**config.mk**
```make
export PLATFORM = ihp-sg13g2
export DESIGN_NAME = led_sequencer
export DESIGN_NICKNAME = d
export VERILOG_FILES = /design/src/rtl/led_sequencer.sv
export SDC_FILE = /design/constraint.sdc
export NUM_CORES = 1
export LEC_CHECK = 0
export ABC_CLOCK_PERIOD_IN_PS = 4000
export BUFFER_PORTS_ARGS = -buffer_cell sg13g2_buf_4
export CAP_MARGIN = 10
export CORE_ASPECT_RATIO = 1.75
export CORE_MARGIN = 25
export CORE_UTILIZATION = 40
export DETAILED_ROUTE_END_ITERATION = 8
export SLEW_MARGIN = 40
export SYNTH_ARGS = -nofsm -noshare
export SYNTH_HDL_FRONTEND = slang
export SYNTH_SLANG_ARGS = --single-unit
```
**constraint.sdc**
```tcl
create_clock -name clk -period 4 [get_ports clk]
set_clock_uncertainty 0.1 [all_clocks]
set_input_delay 0.4 -clock clk [delete_from_list [all_inputs] [get_ports clk]]
set_output_delay 0.4 -clock clk [all_outputs]
set_load 0.01 [all_outputs]
```
**src/rtl/led_sequencer.sv**
```systemverilog
// LED pattern sequencer: a prescaler paces steps through bounce, rotate and bar-fill patterns.
// LED, direction and step pulse are registered and change in the cycle after the prescaler tick.
module led_sequencer #(
    parameter int N_LEDS    = 8,
    parameter int DIV_WIDTH = 24
) (
    input  logic                 clk,
    input  logic                 rst,
    input  logic                 en,
    input  logic [1:0]           mode,
    input  logic [DIV_WIDTH-1:0] step_div,
    output logic [N_LEDS-1:0]    led,
    output logic                 dir,
    output logic                 step_pulse
);

    typedef enum logic [1:0] {
        MODE_BOUNCE = 2'b00,
        MODE_ROT_L  = 2'b01,
        MODE_ROT_R  = 2'b10,
        MODE_BAR    = 2'b11
    } mode_t;

    localparam logic [N_LEDS-1:0] LED_FIRST = N_LEDS'(1);

    mode_t                mode_sel;
    logic [DIV_WIDTH-1:0] count;
    logic                 tick;
    logic                 is_one_hot;
    logic                 is_bar;
    logic                 is_full;
    logic [N_LEDS-1:0]    next_led;
    logic                 next_dir;

    assign mode_sel = mode_t'(mode);

    // The counter only advances on enabled cycles, so a tick can never fall on a disabled cycle.
    // Lowering step_div below the count lets the counter run on and wrap before matching again.
    assign tick = en && (count == step_div);

    assign is_one_hot = (led != '0) && ((led & (led - LED_FIRST)) == '0);
    assign is_bar     = (led & (led + LED_FIRST)) == '0;
    assign is_full    = &led;

    always_comb begin
        next_led = led;
        next_dir = dir;
        case (mode_sel)
            MODE_BOUNCE: begin
                if (!is_one_hot) begin
                    next_led = LED_FIRST;
                    next_dir = 1'b1;
                end else if (dir) begin
                    // Turning at the top end lights the top LED for only one step.
                    if (led[N_LEDS-1]) begin
                        next_led = led >> 1;
                        next_dir = 1'b0;
                    end else begin
                        next_led = led << 1;
                    end
                end else begin
                    if (led[0]) begin
                        next_led = led << 1;
                        next_dir = 1'b1;
                    end else begin
                        next_led = led >> 1;
                    end
                end
            end
            MODE_ROT_L: begin
                next_dir = 1'b1;
                if (!is_one_hot) begin
                    next_led = LED_FIRST;
                end else begin
                    next_led = {led[N_LEDS-2:0], led[N_LEDS-1]};
                end
            end
            MODE_ROT_R: begin
                if (!is_one_hot) begin
                    next_led = LED_FIRST;
                    next_dir = 1'b1;
                end else begin
                    next_led = {led[0], led[N_LEDS-1:1]};
                    next_dir = 1'b0;
                end
            end
            MODE_BAR: begin
                // A full bar empties; a broken bar restarts from the first LED.
                next_dir = 1'b1;
                if (is_full) begin
                    next_led = '0;
                end else if (is_bar) begin
                    next_led = {led[N_LEDS-2:0], 1'b1};
                end else begin
                    next_led = LED_FIRST;
                end
            end
            default: begin
                next_led = LED_FIRST;
                next_dir = 1'b1;
            end
        endcase
    end

    always_ff @(posedge clk or posedge rst) begin
        if (rst) begin
            count      <= '0;
            led        <= LED_FIRST;
            dir        <= 1'b1;
            step_pulse <= 1'b0;
        end else begin
            step_pulse <= tick;
            if (tick) begin
                count <= '0;
                led   <= next_led;
                dir   <= next_dir;
            end else if (en) begin
                count <= count + DIV_WIDTH'(1);
            end
        end
    end

endmodule

```
**ihp-sg13g2_excerpts/config.mk**
```make
# Excerpt of ihp-sg13g2/config.mk
# The design's config.mk overrides what is set with ?=.
export DONT_USE_CELLS += \
sg13g2_lgcp_1 \
sg13g2_sighold \
sg13g2_slgcp_1 \
sg13g2_dfrbp_2
export CORE_MARGIN ?= 17.5
export PLACE_DENSITY ?= 0.65
export MIN_ROUTING_LAYER    ?= Metal2
export MAX_ROUTING_LAYER    ?= Metal5
```
**ihp-sg13g2_excerpts/tech.lef**
```lef
# Excerpt of ihp-sg13g2/lef/sg13g2_tech.lef
LAYER Metal2
  TYPE ROUTING ;
  DIRECTION VERTICAL ;
  PITCH 0.48 ;
  WIDTH 0.20 ;
END Metal2
LAYER Metal3
  TYPE ROUTING ;
  DIRECTION HORIZONTAL ;
  PITCH 0.42 ;
  WIDTH 0.20 ;
END Metal3
LAYER Metal4
  TYPE ROUTING ;
  DIRECTION VERTICAL ;
  PITCH 0.48 ;
  WIDTH 0.20 ;
END Metal4
LAYER Metal5
  TYPE ROUTING ;
  DIRECTION HORIZONTAL ;
  PITCH 0.42 ;
  WIDTH 0.20 ;
END Metal5
# Excerpt of ihp-sg13g2/lef/sg13g2_stdcell.lef
SITE CoreSite
  CLASS CORE ;
  SIZE 0.48 BY 3.78 ;
END CoreSite
```
**ihp-sg13g2_excerpts/setRC.tcl**
```tcl
# Excerpt of ihp-sg13g2/setRC.tcl
# Resistance in kohm and capacitance in pF, per um of wire. Final timing uses extracted values instead.
set_layer_rc -layer Metal2 -resistance 2.53519E-03 -capacitance 1.69121E-04
set_layer_rc -layer Metal3 -resistance 1.54329E-03 -capacitance 1.82832E-04
set_layer_rc -layer Metal4 -resistance 6.31424E-04 -capacitance 1.66454E-04
set_layer_rc -layer Metal5 -resistance 6.84051E-04 -capacitance 8.57431E-05
set_wire_rc -signal -resistance 2.07259E-03 -capacitance 1.73072E-04
set_wire_rc -clock -resistance 2.48603E-03 -capacitance 1.44812E-04
```
**ihp-sg13g2_excerpts/cells.lib**
```liberty
/* Parts of the Liberty data used for synthesis and timing (excerpt, values as in the source).
   Cells: for some kinds of gate, the type with the most instances after synthesis of the first run.
   Some cells of the worst setup path after layout of the first run are included. Some of that
   path's arcs have their delay table, in full. Further tables are examples, with their first few
   index points only. Other cells, attributes and tables are omitted. */
/* ihp-sg13g2/lib/sg13g2_stdcell_typ_1p20V_25C.lib */
library (sg13g2_stdcell_typ_1p20V_25C) {
  delay_model : table_lookup;
  capacitive_load_unit (1,pf);
  leakage_power_unit : "1pW";
  time_unit : "1ns";
  voltage_unit : "1V";
  input_threshold_pct_fall : 50;
  input_threshold_pct_rise : 50;
  nom_temperature : 25;
  nom_voltage : 1.2;
  output_threshold_pct_fall : 50;
  output_threshold_pct_rise : 50;
  slew_lower_threshold_pct_fall : 20;
  slew_lower_threshold_pct_rise : 20;
  slew_upper_threshold_pct_fall : 80;
  slew_upper_threshold_pct_rise : 80;
  operating_conditions (sg13g2_stdcell_typ_1p20V_25C) {
    process : 1;
    temperature : 25;
    voltage : 1.2;
  }
  power_lut_template (POWER_7x7ds1) {
    variable_1 : input_transition_time;
    variable_2 : total_output_net_capacitance;
  }
  lu_table_template (TIMING_DELAY_7x7ds1) {
    variable_1 : input_net_transition;
    variable_2 : total_output_net_capacitance;
  }
  power_lut_template (passive_POWER_7x1ds1) {
    variable_1 : input_transition_time;
  }
  cell (sg13g2_dfrbpq_1) {
    area : 48.9888;
    cell_leakage_power : 510.516;
    pin (Q) {
      direction : "output";
      function : "IQ";
      max_capacitance : 0.3;
    }
    pin (CLK) {
      direction : "input";
      capacitance : 0.00276968;
      rise_capacitance : 0.00296935;
      fall_capacitance : 0.00253673;
      internal_power () {
        rise_power (passive_POWER_7x1ds1) {
          index_1 ("0.0186, 0.0966, 0.174");
          values ( \
            "0.0110468, 0.0106605, 0.0106869" \
          );
        }
      }
    }
    pin (D) {
      direction : "input";
      capacitance : 0.00141962;
      rise_capacitance : 0.00140953;
      fall_capacitance : 0.00142972;
    }
    pin (RESET_B) {
      direction : "input";
      capacitance : 0.00508666;
      rise_capacitance : 0.00509659;
      fall_capacitance : 0.00507838;
    }
    ff (IQ,IQN) {
      clear : "RESET_B'";
      clocked_on : "CLK";
      next_state : "D";
    }
  }
  cell (sg13g2_inv_1) {
    area : 5.4432;
    pin (Y) {
      direction : "output";
      function : "!(A)";
      max_capacitance : 0.3;
      timing () {
        related_pin : "A";
        timing_sense : negative_unate;
        timing_type : combinational;
        cell_rise (TIMING_DELAY_7x7ds1) {
          index_1 ("0.0186, 0.0966, 0.174, 0.3294, 0.6408, 1.263, 2.5074");
          index_2 ("0.001, 0.0234, 0.039, 0.0648, 0.108, 0.18, 0.3");
          values ( \
            "0.0205647, 0.0848969, 0.128137, 0.199515, 0.318905, 0.518173, 0.849492", \
            "0.0398334, 0.127379, 0.172342, 0.243951, 0.363448, 0.563548, 0.894211", \
            "0.0494593, 0.16103, 0.211237, 0.285953, 0.405855, 0.604919, 0.93662", \
            "0.06145, 0.213087, 0.276414, 0.363301, 0.491278, 0.693125, 1.02497", \
            "0.0755205, 0.288689, 0.374069, 0.487653, 0.64212, 0.86334, 1.20383", \
            "0.0904964, 0.386189, 0.508826, 0.663145, 0.869187, 1.1435, 1.52963", \
            "0.103076, 0.507299, 0.680755, 0.904929, 1.19043, 1.56201, 2.05537" \
          );
        }
      }
    }
    pin (A) {
      direction : "input";
      capacitance : 0.00286745;
      rise_capacitance : 0.0029192;
      fall_capacitance : 0.00281571;
    }
  }
  cell (sg13g2_nand4_1) {
    area : 10.8864;
    cell_leakage_power : 91.5718;
    pin (Y) {
      direction : "output";
      function : "!(A*B*C*D)";
      max_capacitance : 0.3;
    }
    pin (A) {
      direction : "input";
      capacitance : 0.00287103;
      rise_capacitance : 0.00290247;
      fall_capacitance : 0.00283958;
    }
    pin (B) {
      direction : "input";
      capacitance : 0.00301034;
      rise_capacitance : 0.00310698;
      fall_capacitance : 0.00291369;
    }
    pin (C) {
      direction : "input";
      capacitance : 0.00302907;
      rise_capacitance : 0.00313842;
      fall_capacitance : 0.00291972;
    }
    pin (D) {
      direction : "input";
      capacitance : 0.00299934;
      rise_capacitance : 0.00312127;
      fall_capacitance : 0.00287742;
    }
  }
  cell (sg13g2_nor2_1) {
    area : 7.2576;
    cell_leakage_power : 82.9235;
    pin (Y) {
      direction : "output";
      function : "!(A+B)";
      max_capacitance : 0.3;
    }
    pin (A) {
      direction : "input";
      capacitance : 0.00304068;
      rise_capacitance : 0.00301218;
      fall_capacitance : 0.00306918;
    }
    pin (B) {
      direction : "input";
      capacitance : 0.00291906;
      rise_capacitance : 0.00299277;
      fall_capacitance : 0.00284534;
    }
  }
  cell (sg13g2_nor4_1) {
    area : 10.8864;
    pin (Y) {
      direction : "output";
      function : "!(A+B+C+D)";
      max_capacitance : 0.3;
      timing () {
        related_pin : "B";
        timing_sense : negative_unate;
        timing_type : combinational;
        cell_rise (TIMING_DELAY_7x7ds1) {
          index_1 ("0.0186, 0.0966, 0.174, 0.3294, 0.6408, 1.263, 2.5074");
          index_2 ("0.001, 0.0234, 0.039, 0.0648, 0.108, 0.18, 0.3");
          values ( \
            "0.110973, 0.377816, 0.561058, 0.863887, 1.37066, 2.21586, 3.62286", \
            "0.136035, 0.404107, 0.587948, 0.891238, 1.39861, 2.24406, 3.65119", \
            "0.152795, 0.425111, 0.609337, 0.912966, 1.42021, 2.26533, 3.6744", \
            "0.176436, 0.465207, 0.650311, 0.954239, 1.46609, 2.30749, 3.71512", \
            "0.20601, 0.536736, 0.730395, 1.03846, 1.54689, 2.39279, 3.80151", \
            "0.242056, 0.649116, 0.865109, 1.19216, 1.71385, 2.56176, 3.97013", \
            "0.303205, 0.820733, 1.07775, 1.44935, 2.01475, 2.89457, 4.31428" \
          );
        }
      }
    }
    pin (A) {
      direction : "input";
      capacitance : 0.00298675;
      rise_capacitance : 0.0029524;
      fall_capacitance : 0.00302109;
    }
    pin (B) {
      direction : "input";
      capacitance : 0.003003;
      rise_capacitance : 0.00299387;
      fall_capacitance : 0.00301212;
    }
    pin (C) {
      direction : "input";
      capacitance : 0.00297233;
      rise_capacitance : 0.00298617;
      fall_capacitance : 0.00295848;
    }
    pin (D) {
      direction : "input";
      capacitance : 0.00283259;
      rise_capacitance : 0.00292446;
      fall_capacitance : 0.00274073;
    }
  }
  cell (sg13g2_xnor2_1) {
    area : 14.5152;
    cell_leakage_power : 194.767;
    pin (Y) {
      direction : "output";
      function : "!(A^B)";
      max_capacitance : 0.3;
      internal_power () {
        related_pin : "B";
        rise_power (POWER_7x7ds1) {
          index_1 ("0.0186, 0.0966");
          index_2 ("0.001, 0.0234");
          values ( \
            "0.00795466, 0.0079216", \
            "0.00761747, 0.00777512" \
          );
        }
      }
    }
    pin (A) {
      direction : "input";
      capacitance : 0.00562179;
      rise_capacitance : 0.00565498;
      fall_capacitance : 0.0055886;
    }
    pin (B) {
      direction : "input";
      capacitance : 0.00508831;
      rise_capacitance : 0.00510961;
      fall_capacitance : 0.00506701;
    }
  }
}
```
### After elaboration in Yosys (flattened, before gate mapping)

Index checks and enable logic that the tools add are counted.

* register bits after elaboration: 34
* input port bits: 29
* output and inout port bits: 10

* add/sub/neg operators: 3
* equality and inequality tests: 4
* mux-type cells: 17
* bitwise operators: 2
* reductions and logical operators: 9

Operators by type and width (count)
* 8-bit 2-to-1 mux: 8
* 24-bit 2-to-1 mux: 2
* 8-bit one-hot mux with 4 select lines: 1
* 24-bit by 1-bit adder with 24-bit output, second input constant: 1
* 24-bit == test: 1
* 8-bit bitwise AND: 2
* 8-bit logical NOT: 2
* 8-bit by 1-bit adder with 8-bit output, second input constant: 1
* 8-bit AND reduction: 1
* 8-bit nonzero test: 1
* 8-bit by 1-bit subtractor with 8-bit output, second input constant: 1
* 1-bit 2-to-1 mux: 5
* 2-bit == test, second input constant: 2
* 1-bit one-hot mux with 3 select lines: 1
* 2-bit by 1-bit == test with 1-bit output, second input constant: 1
* 1-bit logical AND: 2
* 2-bit logical NOT: 1
* 2-bit nonzero test: 1
* 2-bit OR reduction: 1

### Longest topological paths before layout

Gate-level depths: netlist of the first run.

* word-level depth: 6
* gate-level depth with buffers: 9

### Worst setup path before layout of the first run

OpenSTA, ideal clock, no wires.

* path type: in2reg
* from: input en
* to: register count[22]
* setup time: 0.120 ns
* arrival time: 1.398 ns
* setup slack: 2.382 ns
* stages: 8
* path through: and4_2 -> and4_1 -> buf_8 -> and4_1 -> buf_8 -> nand4_1 -> xor2_1 -> nor2_2

* longest elaborated chain between the ends: 2

RTL lines
* start: declaration: RTL line 9 `input logic en,`
* 1-bit logical AND: RTL line 39 `assign tick = en && (count == step_div);`
* 24-bit 2-to-1 mux or 2-bit nonzero test (tied branches)
* end signal: assignment: RTL line 118 `count <= count + DIV_WIDTH'(1);`
* end: declaration: RTL line 27 `logic [DIV_WIDTH-1:0] count;`

Several ways; a longest one is shown, not always the timed one.
A chain may end at the register's enable or synchronous reset.

### Worst setup path in the final report of the first run

* from: register count[20]
* to: register count[21]

* longest elaborated chain between the ends: 3

RTL lines (RTL line)
* 24-bit by 1-bit adder with 24-bit output or 24-bit == test (tied branches): 118, 39
* 24-bit 2-to-1 mux or 1-bit logical AND (tied branches): 117, 39
* 24-bit 2-to-1 mux or 2-bit nonzero test (tied branches)

Several ways; a longest one is shown, not always the timed one. The select of a mux whose other input is x is not followed.

### Cells and area after synthesis of the first run, for the excerpt's cell types

Cells by type
* nor2_1: count 41, area 297.6 sq um
* dfrbpq_1: count 34, area 1665.6 sq um
* xnor2_1: count 30, area 435.5 sq um
* nand4_1: count 17, area 185.1 sq um
* inv_1: count 13, area 70.8 sq um
* nor4_1: count 9, area 98.0 sq um
* other types (25): count 131, area 1420.4 sq um
* all cells: count 275, area 4172.8 sq um

### Cell delays on the worst setup path of the routed design of the first run

Loads are pin plus wire capacitance. Wire resistance can move a delay away from a plain table lookup.

* path type: reg2reg
* launch clock arrival: 0.2176 ns

Arc by arc
* dfrbpq_1: arc CLK -> Q, edge in and out rise -> rise, input wire delay 0.0000 ns, input slew 0.0393 ns, load capacitance 0.0246 pF, arc delay 0.2349 ns
* xnor2_1: arc A -> Y, edge in and out rise -> rise, input wire delay 0.0001 ns, input slew 0.1056 ns, load capacitance 0.0114 pF, arc delay 0.1480 ns
* nand4_1: arc D -> Y, edge in and out rise -> fall, input wire delay 0.0001 ns, input slew 0.1239 ns, load capacitance 0.0109 pF, arc delay 0.1961 ns
* nor4_1: arc B -> Y, edge in and out fall -> rise, input wire delay 0.0002 ns, input slew 0.1567 ns, load capacitance 0.0057 pF, arc delay 0.2060 ns
* nand4_1: arc A -> Y, edge in and out rise -> fall, input wire delay 0.0001 ns, input slew 0.1594 ns, load capacitance 0.0356 pF, arc delay 0.3921 ns
* inv_1: arc A -> Y, edge in and out fall -> rise, input wire delay 0.0008 ns, input slew 0.4104 ns, load capacitance 0.0193 pF, arc delay 0.2020 ns
* buf_1: arc A -> X, edge in and out rise -> rise, input wire delay 0.0000 ns, input slew 0.1756 ns, load capacitance 0.0304 pF, arc delay 0.1905 ns
* buf_1: arc A -> X, edge in and out rise -> rise, input wire delay 0.0004 ns, input slew 0.1304 ns, load capacitance 0.0344 pF, arc delay 0.1891 ns
* nor2_1: arc A -> Y, edge in and out rise -> fall, input wire delay 0.0002 ns, input slew 0.1458 ns, load capacitance 0.0029 pF, arc delay 0.0684 ns

* arrival time: 2.0466 ns
* data required time: 4.0016 ns
* setup slack: 1.9550 ns

==> results of run 1 <==
final cells by class:
| class | count | area, um2 |
|---|---|---|
| clock inverter | 6 | 32.66 |
| multi-input combinational | 216 | 2297 |
| inverter | 13 | 70.76 |
| fill | 615 | 5218 |
| timing repair buffer | 56 | 682.2 |
| sequential | 34 | 1666 |
| clock buffer | 9 | 130.6 |
layout by cell type, fill, tap and decap left out, drive strengths merged, types with 8 or more instances in the layout:
master / n
xor2: 17
a21oi: 12
nand4: 17
buf: 65
nand2: 17
xnor2: 30
nor2: 42
o21ai: 12
nor4: 11
dfrbpq: 34
nor3: 8
inv: 19
nand3: 11
a22oi: 8
stage by stage:
stage / hold slack [ns] / util [%] / cell area, um2
2_1_floorplan: 0.2081 / - / 4173
3_3_place_gp: 0.2252 / 46.70 / 4716
3_5_place_dp: 0.2329 / 46.70 / 4716
4_1_cts: 0.2471 / 48.32 / 4879
5_1_grt: 0.2676 / 48.32 / 4879
6_report: 0.2467 / 48.32 / 4879
Yosys cell counts, drive strengths merged (2+ instances only):
master / count
nor4: 11
mux2: 4
or2: 3
buf: 12
nor2: 42
nand3: 11
nor2b: 3
a21oi: 12
inv: 13
a22oi: 8
nand2b: 7
dfrbpq: 34
and2: 2
nand4: 17
a221oi: 2
nor3: 8
xor2: 17
o21ai: 12
nand2: 17
xnor2: 30
and4: 6
registers in the layout (all words and copies together), names as in the netlist:
signal	flops
dir	1
step_pulse	1
led	8
count	24
routing by layer:
layer   GRT usage [%]  up-vias  part of all wire [%]
Metal5              0        -                     0
Metal1              -     1098                     -
Metal4         0.5575        0                   7.1
Metal2          15.43      963                    56
Metal3          6.832       80                    37
logic make-up (layout without fill, tap and decap cells):
kind of cell	after synthesis	after routing	synth area share, %
compound gates	34	34	7.993
xor+xnor	47	47	16.35
mux	4	4	1.739
buf+inv	25	84	5.044
flops	34	34	39.92
simple gates	131	131	28.96
where the power goes:
part	switching, uW	internal, uW	total (uW)
clock network	80.6	86.8	168
registers	26.1	485	511
logic	43.4	45.7	89.1
worst max-delay path by stage:
stage                 startpoint   endpoint  depth (start not counted)
global placement    step_div[20]  count[18]                          9
floorplan                     en  count[22]                          8
detailed placement  step_div[20]  count[18]                          9
CTS                    count[20]  count[19]                          8
finish                 count[20]  count[21]                          8
global route           count[20]  count[21]                          8
worst reg2reg max path: cells and delay by family, from the launching register on:
kind          cells  stage delay [ns]
flops             1             0.23
buf+inv           3             0.58
xor+xnor          1             0.15
simple gates      4             0.87
==> flow_metrics.py, run 1 <==
metrics = {
    "synth": {
        "synth_top_area_share_pct": 39.92,
        "syn-instance-count": 275,
        "yosys_register_bits": 34,
        "synthTopCellsByArea": "dfrbpq_1 40%, xnor2_1 10%, nor2_1 7.1%",
        "syn_area_um2": 4173,
        "seq_area_frac_synth_pct": 39.92,
        "synth.distinct_cells": 31,
        "avgSynthCellArea_um2": 15.17,
        "synthFlopType": "dfrbpq_1",
        "synth_nets": 304,
        "yosys.area.top_type": "dfrbpq_1",
        "ys_warn_count": 1,
    },
    "floorplanning": {
        "ios": 39,
        "row_count": 35,
        "start_util_pct": 41.33,
        "tap_cells": 0,
        "dieArea_um2": 23550,
        "die_w_um": 127.2,
        "fp.dieH_um": 185.1,
        "core_area_um2": 10100,
    },
    "placed_design": {
        "dpl.hpwl_mm": 7.460,
        "port_buffers": 38,
        "place_congestion": 0.5287,
        "place_ws_ns": 1.790,
        "numPlacedInstances": 319,
    },
    "clocking": {
        "cts-buffers-inserted": 9,
        "clk_pin_slew_ns": 0.04,
        "clockBufferDepth": 2,
        "cts_root_buf": "buf_4",
        "worstSkewPairLatency_ns": 0.22,
        "cts_hold_buf": 0,
        "htree_num_levels": 3,
        "cts_sinks": 34,
        "ctsResizeCount": 0,
        "tritoncts": "built",
        "postCtsSetupRepairBufs": 0,
    },
    "critical_path": {
        "r2r-end": "count[21]",
        "max_stage_delay_ns": 0.39,
        "r2r_start": "count[20]",
        "critPathSlowestCell": "nand4_1",
        "endpoint_kind": "flop",
        "critPathTopFamily": "simple AND/OR/NAND/NOR gates",
        "path_class": "reg -> reg",
        "crit_chain": "xnor2_1 -> nand4_1 -> nor4_1 -> nand4_1 -> inv_1 -> buf_1 -> buf_1 -> nor2_1",
        "critPathBufInv": 3,
        "crit_arrival_ns": 2.05,
        "path_max_fanout": 8,
        "reg2regPathDepth": 8,
        "r2r_slack_ns": 1.95,
        "cp-start-kind": "flop",
        "worst_ep_required_time_ns": 4.00,
    },
    "grt": {
        "gr-total-overflow": 0,
        "grt_pass1_vias": 2121,
        "grt_first_pass_wirelength_mm": 13.92,
        "antenna_found_initial": 0,
        "grt_usage_pct": 5.435,
        "grt_max_degree": 9,
    },
    "min_path": {
        "holdCritStartpoint": "led[4]",
        "min_path_cells": 2,
        "hold_path_end": "led[5]",
        "holdCritPathClass": "reg -> reg",
    },
    "timing": {
        "period_share_pct": 51.13,
        "fmax_ghz": 0.4890,
        "finalSetupViolations": 0,
        "slew_viol_final": 0,
        "fin_setup_tns_ns": 0,
        "max_slew_margin_pct": 83.63,
        "period_needed_ns": 2.045,
        "fin_ws_ns": 1.955,
        "rsz0062_at_grt": "no",
        "hold_violations": 0,
        "drv_fanout": 0,
        "tightest_slew_ns": 0.4105,
    },
    "status": {
        "outcome": "completed",
    },
    "drt": {
        "metal2_length_mm": 4.945,
        "route.detailed.drc": 0,
        "totalWireLength_mm": 8.871,
        "vias": 2141,
        "dr.pass1.iters": 4,
        "wl_metal4_um": 627,
        "avgRoutedWirePerCell_um": 26.56,
        "viasPerCell": 6.410,
        "ant_nets": 0,
        "drt_iter0_drc": 126,
        "dr_wl_metal3_mm": 3.298,
    },
    "job": {
        "max_cap_violations": 0,
    },
    "pwr": {
        "finalPower_uw": 768.2,
        "vdd_drop_max_mv": 0.5419,
        "p_per_area_nw_per_um2": 157.5,
        "p_leak_uw": 0.3473,
    },
    "final_layout": {
        "area_delta_synth_final_pct": 16.91,
        "antennaDiodeCount": 0,
        "drive_above_1_share_pct": 15.27,
        "fin_nets": 359,
        "fin_cells": 334,
    },
}
(Power assumes the default switching activity.)
==> run 2: changes to the inputs <==
--- a/config.mk
+++ b/config.mk
@@ -5,7 +5,7 @@
 export SDC_FILE = /design/constraint.sdc
 export NUM_CORES = 1
 export LEC_CHECK = 0
-export ABC_CLOCK_PERIOD_IN_PS = 4000
+export ABC_CLOCK_PERIOD_IN_PS = 1800
 export BUFFER_PORTS_ARGS = -buffer_cell sg13g2_buf_4
 export CAP_MARGIN = 10
 export CORE_ASPECT_RATIO = 1.75
==> constraint.sdc (replaced) <==
create_clock -name clk -period 1.8 [get_ports clk]
set_clock_uncertainty 0.1 [all_clocks]
set_input_delay 0.18 -clock clk [delete_from_list [all_inputs] [get_ports clk]]
set_output_delay 0.18 -clock clk [all_outputs]
set_load 0.01 [all_outputs]
==> flow_metrics.py, run 2 (synthesis results as in run 1) <==
metrics = {
    "clocking": {
        "postCtsSetupRepairBufs": 0,
        "cts_root_buf": "buf_4",
        "cts_sinks": 34,
        "clockBufferDepth": 2,
        "clk_pin_slew_ns": 0.04,
        "cts-buffers-inserted": 9,
        "cts_hold_buf": 0,
        "tritoncts": "built",
        "worstSkewPairLatency_ns": 0.23,
        "ctsResizeCount": 0,
        "htree_num_levels": 3,
    },
    "final_layout": {
        "regArea_um2": 1666,
        "largest_register_ffs": 24,
        "fin_nets": 368,
        "layout.cells.most_common": "buf_4",
        "fillers": 617,
        "largest_register": "count",
        "layout_common_cells": "48 x buf_4, 41 x nor2_1, 34 x dfrbpq_1",
        "multiInputGateArea_um2": 2297,
        "largest_registers": "count x24, led x8",
        "drive_above_1_share_pct": 15.45,
        "final_core_util_pct": 49.06,
        "antennaDiodeCount": 0,
        "area_delta_synth_final_pct": 18.70,
    },
    "critical_path": {
        "path_class": "reg -> reg",
        "crit_arrival_ns": 1.60,
        "critPathSlowestCell": "nor3_1",
        "path_max_fanout": 7,
        "r2r_slack_ns": 0.18,
        "endpoint_kind": "flop",
        "crit_chain": "nand2b_1 -> nor4_1 -> nor4_2 -> nor3_1 -> a21oi_1 -> a22oi_1",
        "max_stage_delay_ns": 0.31,
        "critPathTopFamily": "simple AND/OR/NAND/NOR gates",
        "critPathBufInv": 0,
        "worst_ep_required_time_ns": 1.79,
        "cp-start-kind": "flop",
    },
    "drt": {
        "viasPerCell": 6.329,
        "drt_iter0_drc": 162,
        "wl_metal4_um": 582,
        "route.detailed.drc": 0,
        "dr.pass1.iters": 4,
        "dr_wl_metal3_mm": 3.435,
        "ant_nets": 0,
        "vias": 2171,
        "metal2_length_mm": 4.893,
        "avgRoutedWirePerCell_um": 25.99,
        "totalWireLength_mm": 8.913,
    },
    "timing": {
        "rsz0062_at_grt": "no",
        "fmax_ghz": 0.6191,
        "slew_viol_final": 0,
        "period_needed_ns": 1.615,
        "max_slew_margin_pct": 85.88,
        "drv_fanout": 0,
        "period_share_pct": 89.74,
        "fin_setup_tns_ns": 0,
        "finalSetupViolations": 0,
        "tightest_slew_ns": 0.3540,
        "hold_violations": 0,
    },
    "placed_design": {
        "port_buffers": 38,
        "dpl.hpwl_mm": 7.500,
        "place_congestion": 0.5231,
    },
    "grt": {
        "grt_first_pass_wirelength_mm": 13.94,
        "grtUsagemetal4_pct": 0.2987,
        "antenna_found_initial": 0,
        "grt_pass1_vias": 2122,
        "metal3_usage_pct": 7.124,
        "grt_usage_pct": 5.513,
        "gr-total-overflow": 0,
        "metal2_usage_pct": 15.67,
        "grt-busiest-layer": "Metal2",
        "grt_max_degree": 9,
    },
    "job": {
        "max_cap_violations": 0,
    },
    "status": {
        "outcome": "completed",
    },
    "floorplanning": {
        "start_util_pct": 41.33,
        "die_w_um": 127.2,
        "fp.dieH_um": 185.1,
        "ios": 39,
        "row_count": 35,
        "dieArea_um2": 23550,
        "tap_cells": 0,
        "core_area_um2": 10100,
    },
    "pwr": {
        "p_per_area_nw_per_um2": 343.1,
        "vdd_drop_max_mv": 2.861,
        "p_leak_uw": 0.3423,
    },
    "min_path": {
        "holdCritPathClass": "in -> reg",
    },
}
[run 2: path summary, 6_finish.rpt]
path / start / to / cells after the start
min in group asynchronous: rst / count[7] / 2
max reg2reg: led[0] / led[2] / 6
max: led[0] / led[2] / 6
max in group asynchronous: rst / count[11] / 4
min reg2reg: count[23] / count[23] / 2
min: en / count[0] / 3
[run 2: where the power goes]
group / switching, uW / total [uW] / internal (uW)
Clock: 183 / 376 / 193
Sequential: 53.3 / 1130 / 1080
Combinational: 89.4 / 192 / 102
[run 2: tightest hold or removal path: cells and delay by family]
| family | cells | cell delay [ns] |
|---|---|---|
| AND/OR/NAND/NOR | 1 | 0.04 |
| buffers and inverters | 1 | 0.07 |
| AO/OA/AOI/OAI | 1 | 0.05 |
[run 2: layout make-up]
class	instances	share of cell area, %
Multi-Input combinational cell	216	46.37
Sequential cell	34	33.63
Timing Repair Buffer	65	15.27
Clock buffer	9	2.637
Inverter	13	1.429
Clock inverter	6	0.6593
[run 2: stage by stage]
stage          hold WS (ns)  instances  setup slack (ns)  power [uW]  cell area [um2]
3_5_place_dp         0.2393        328            0.1878        1334             4790
5_1_grt             0.04550        343           0.04559        1762             4953
4_1_cts             0.03799        343            0.1837        1710             4953
3_3_place_gp         0.2330        328            0.2264        1329             4790
6_report            0.04705        343            0.1847        1700             4953
2_1_floorplan        0.1889        275            0.3499        1248             4173
[run 2: layer usage]
metal   part of all wire, %  up-vias
Metal5                0.022        -
Metal2                   55      972
Metal4                  6.5        2
Metal3                   39       80
Metal1                    -     1117
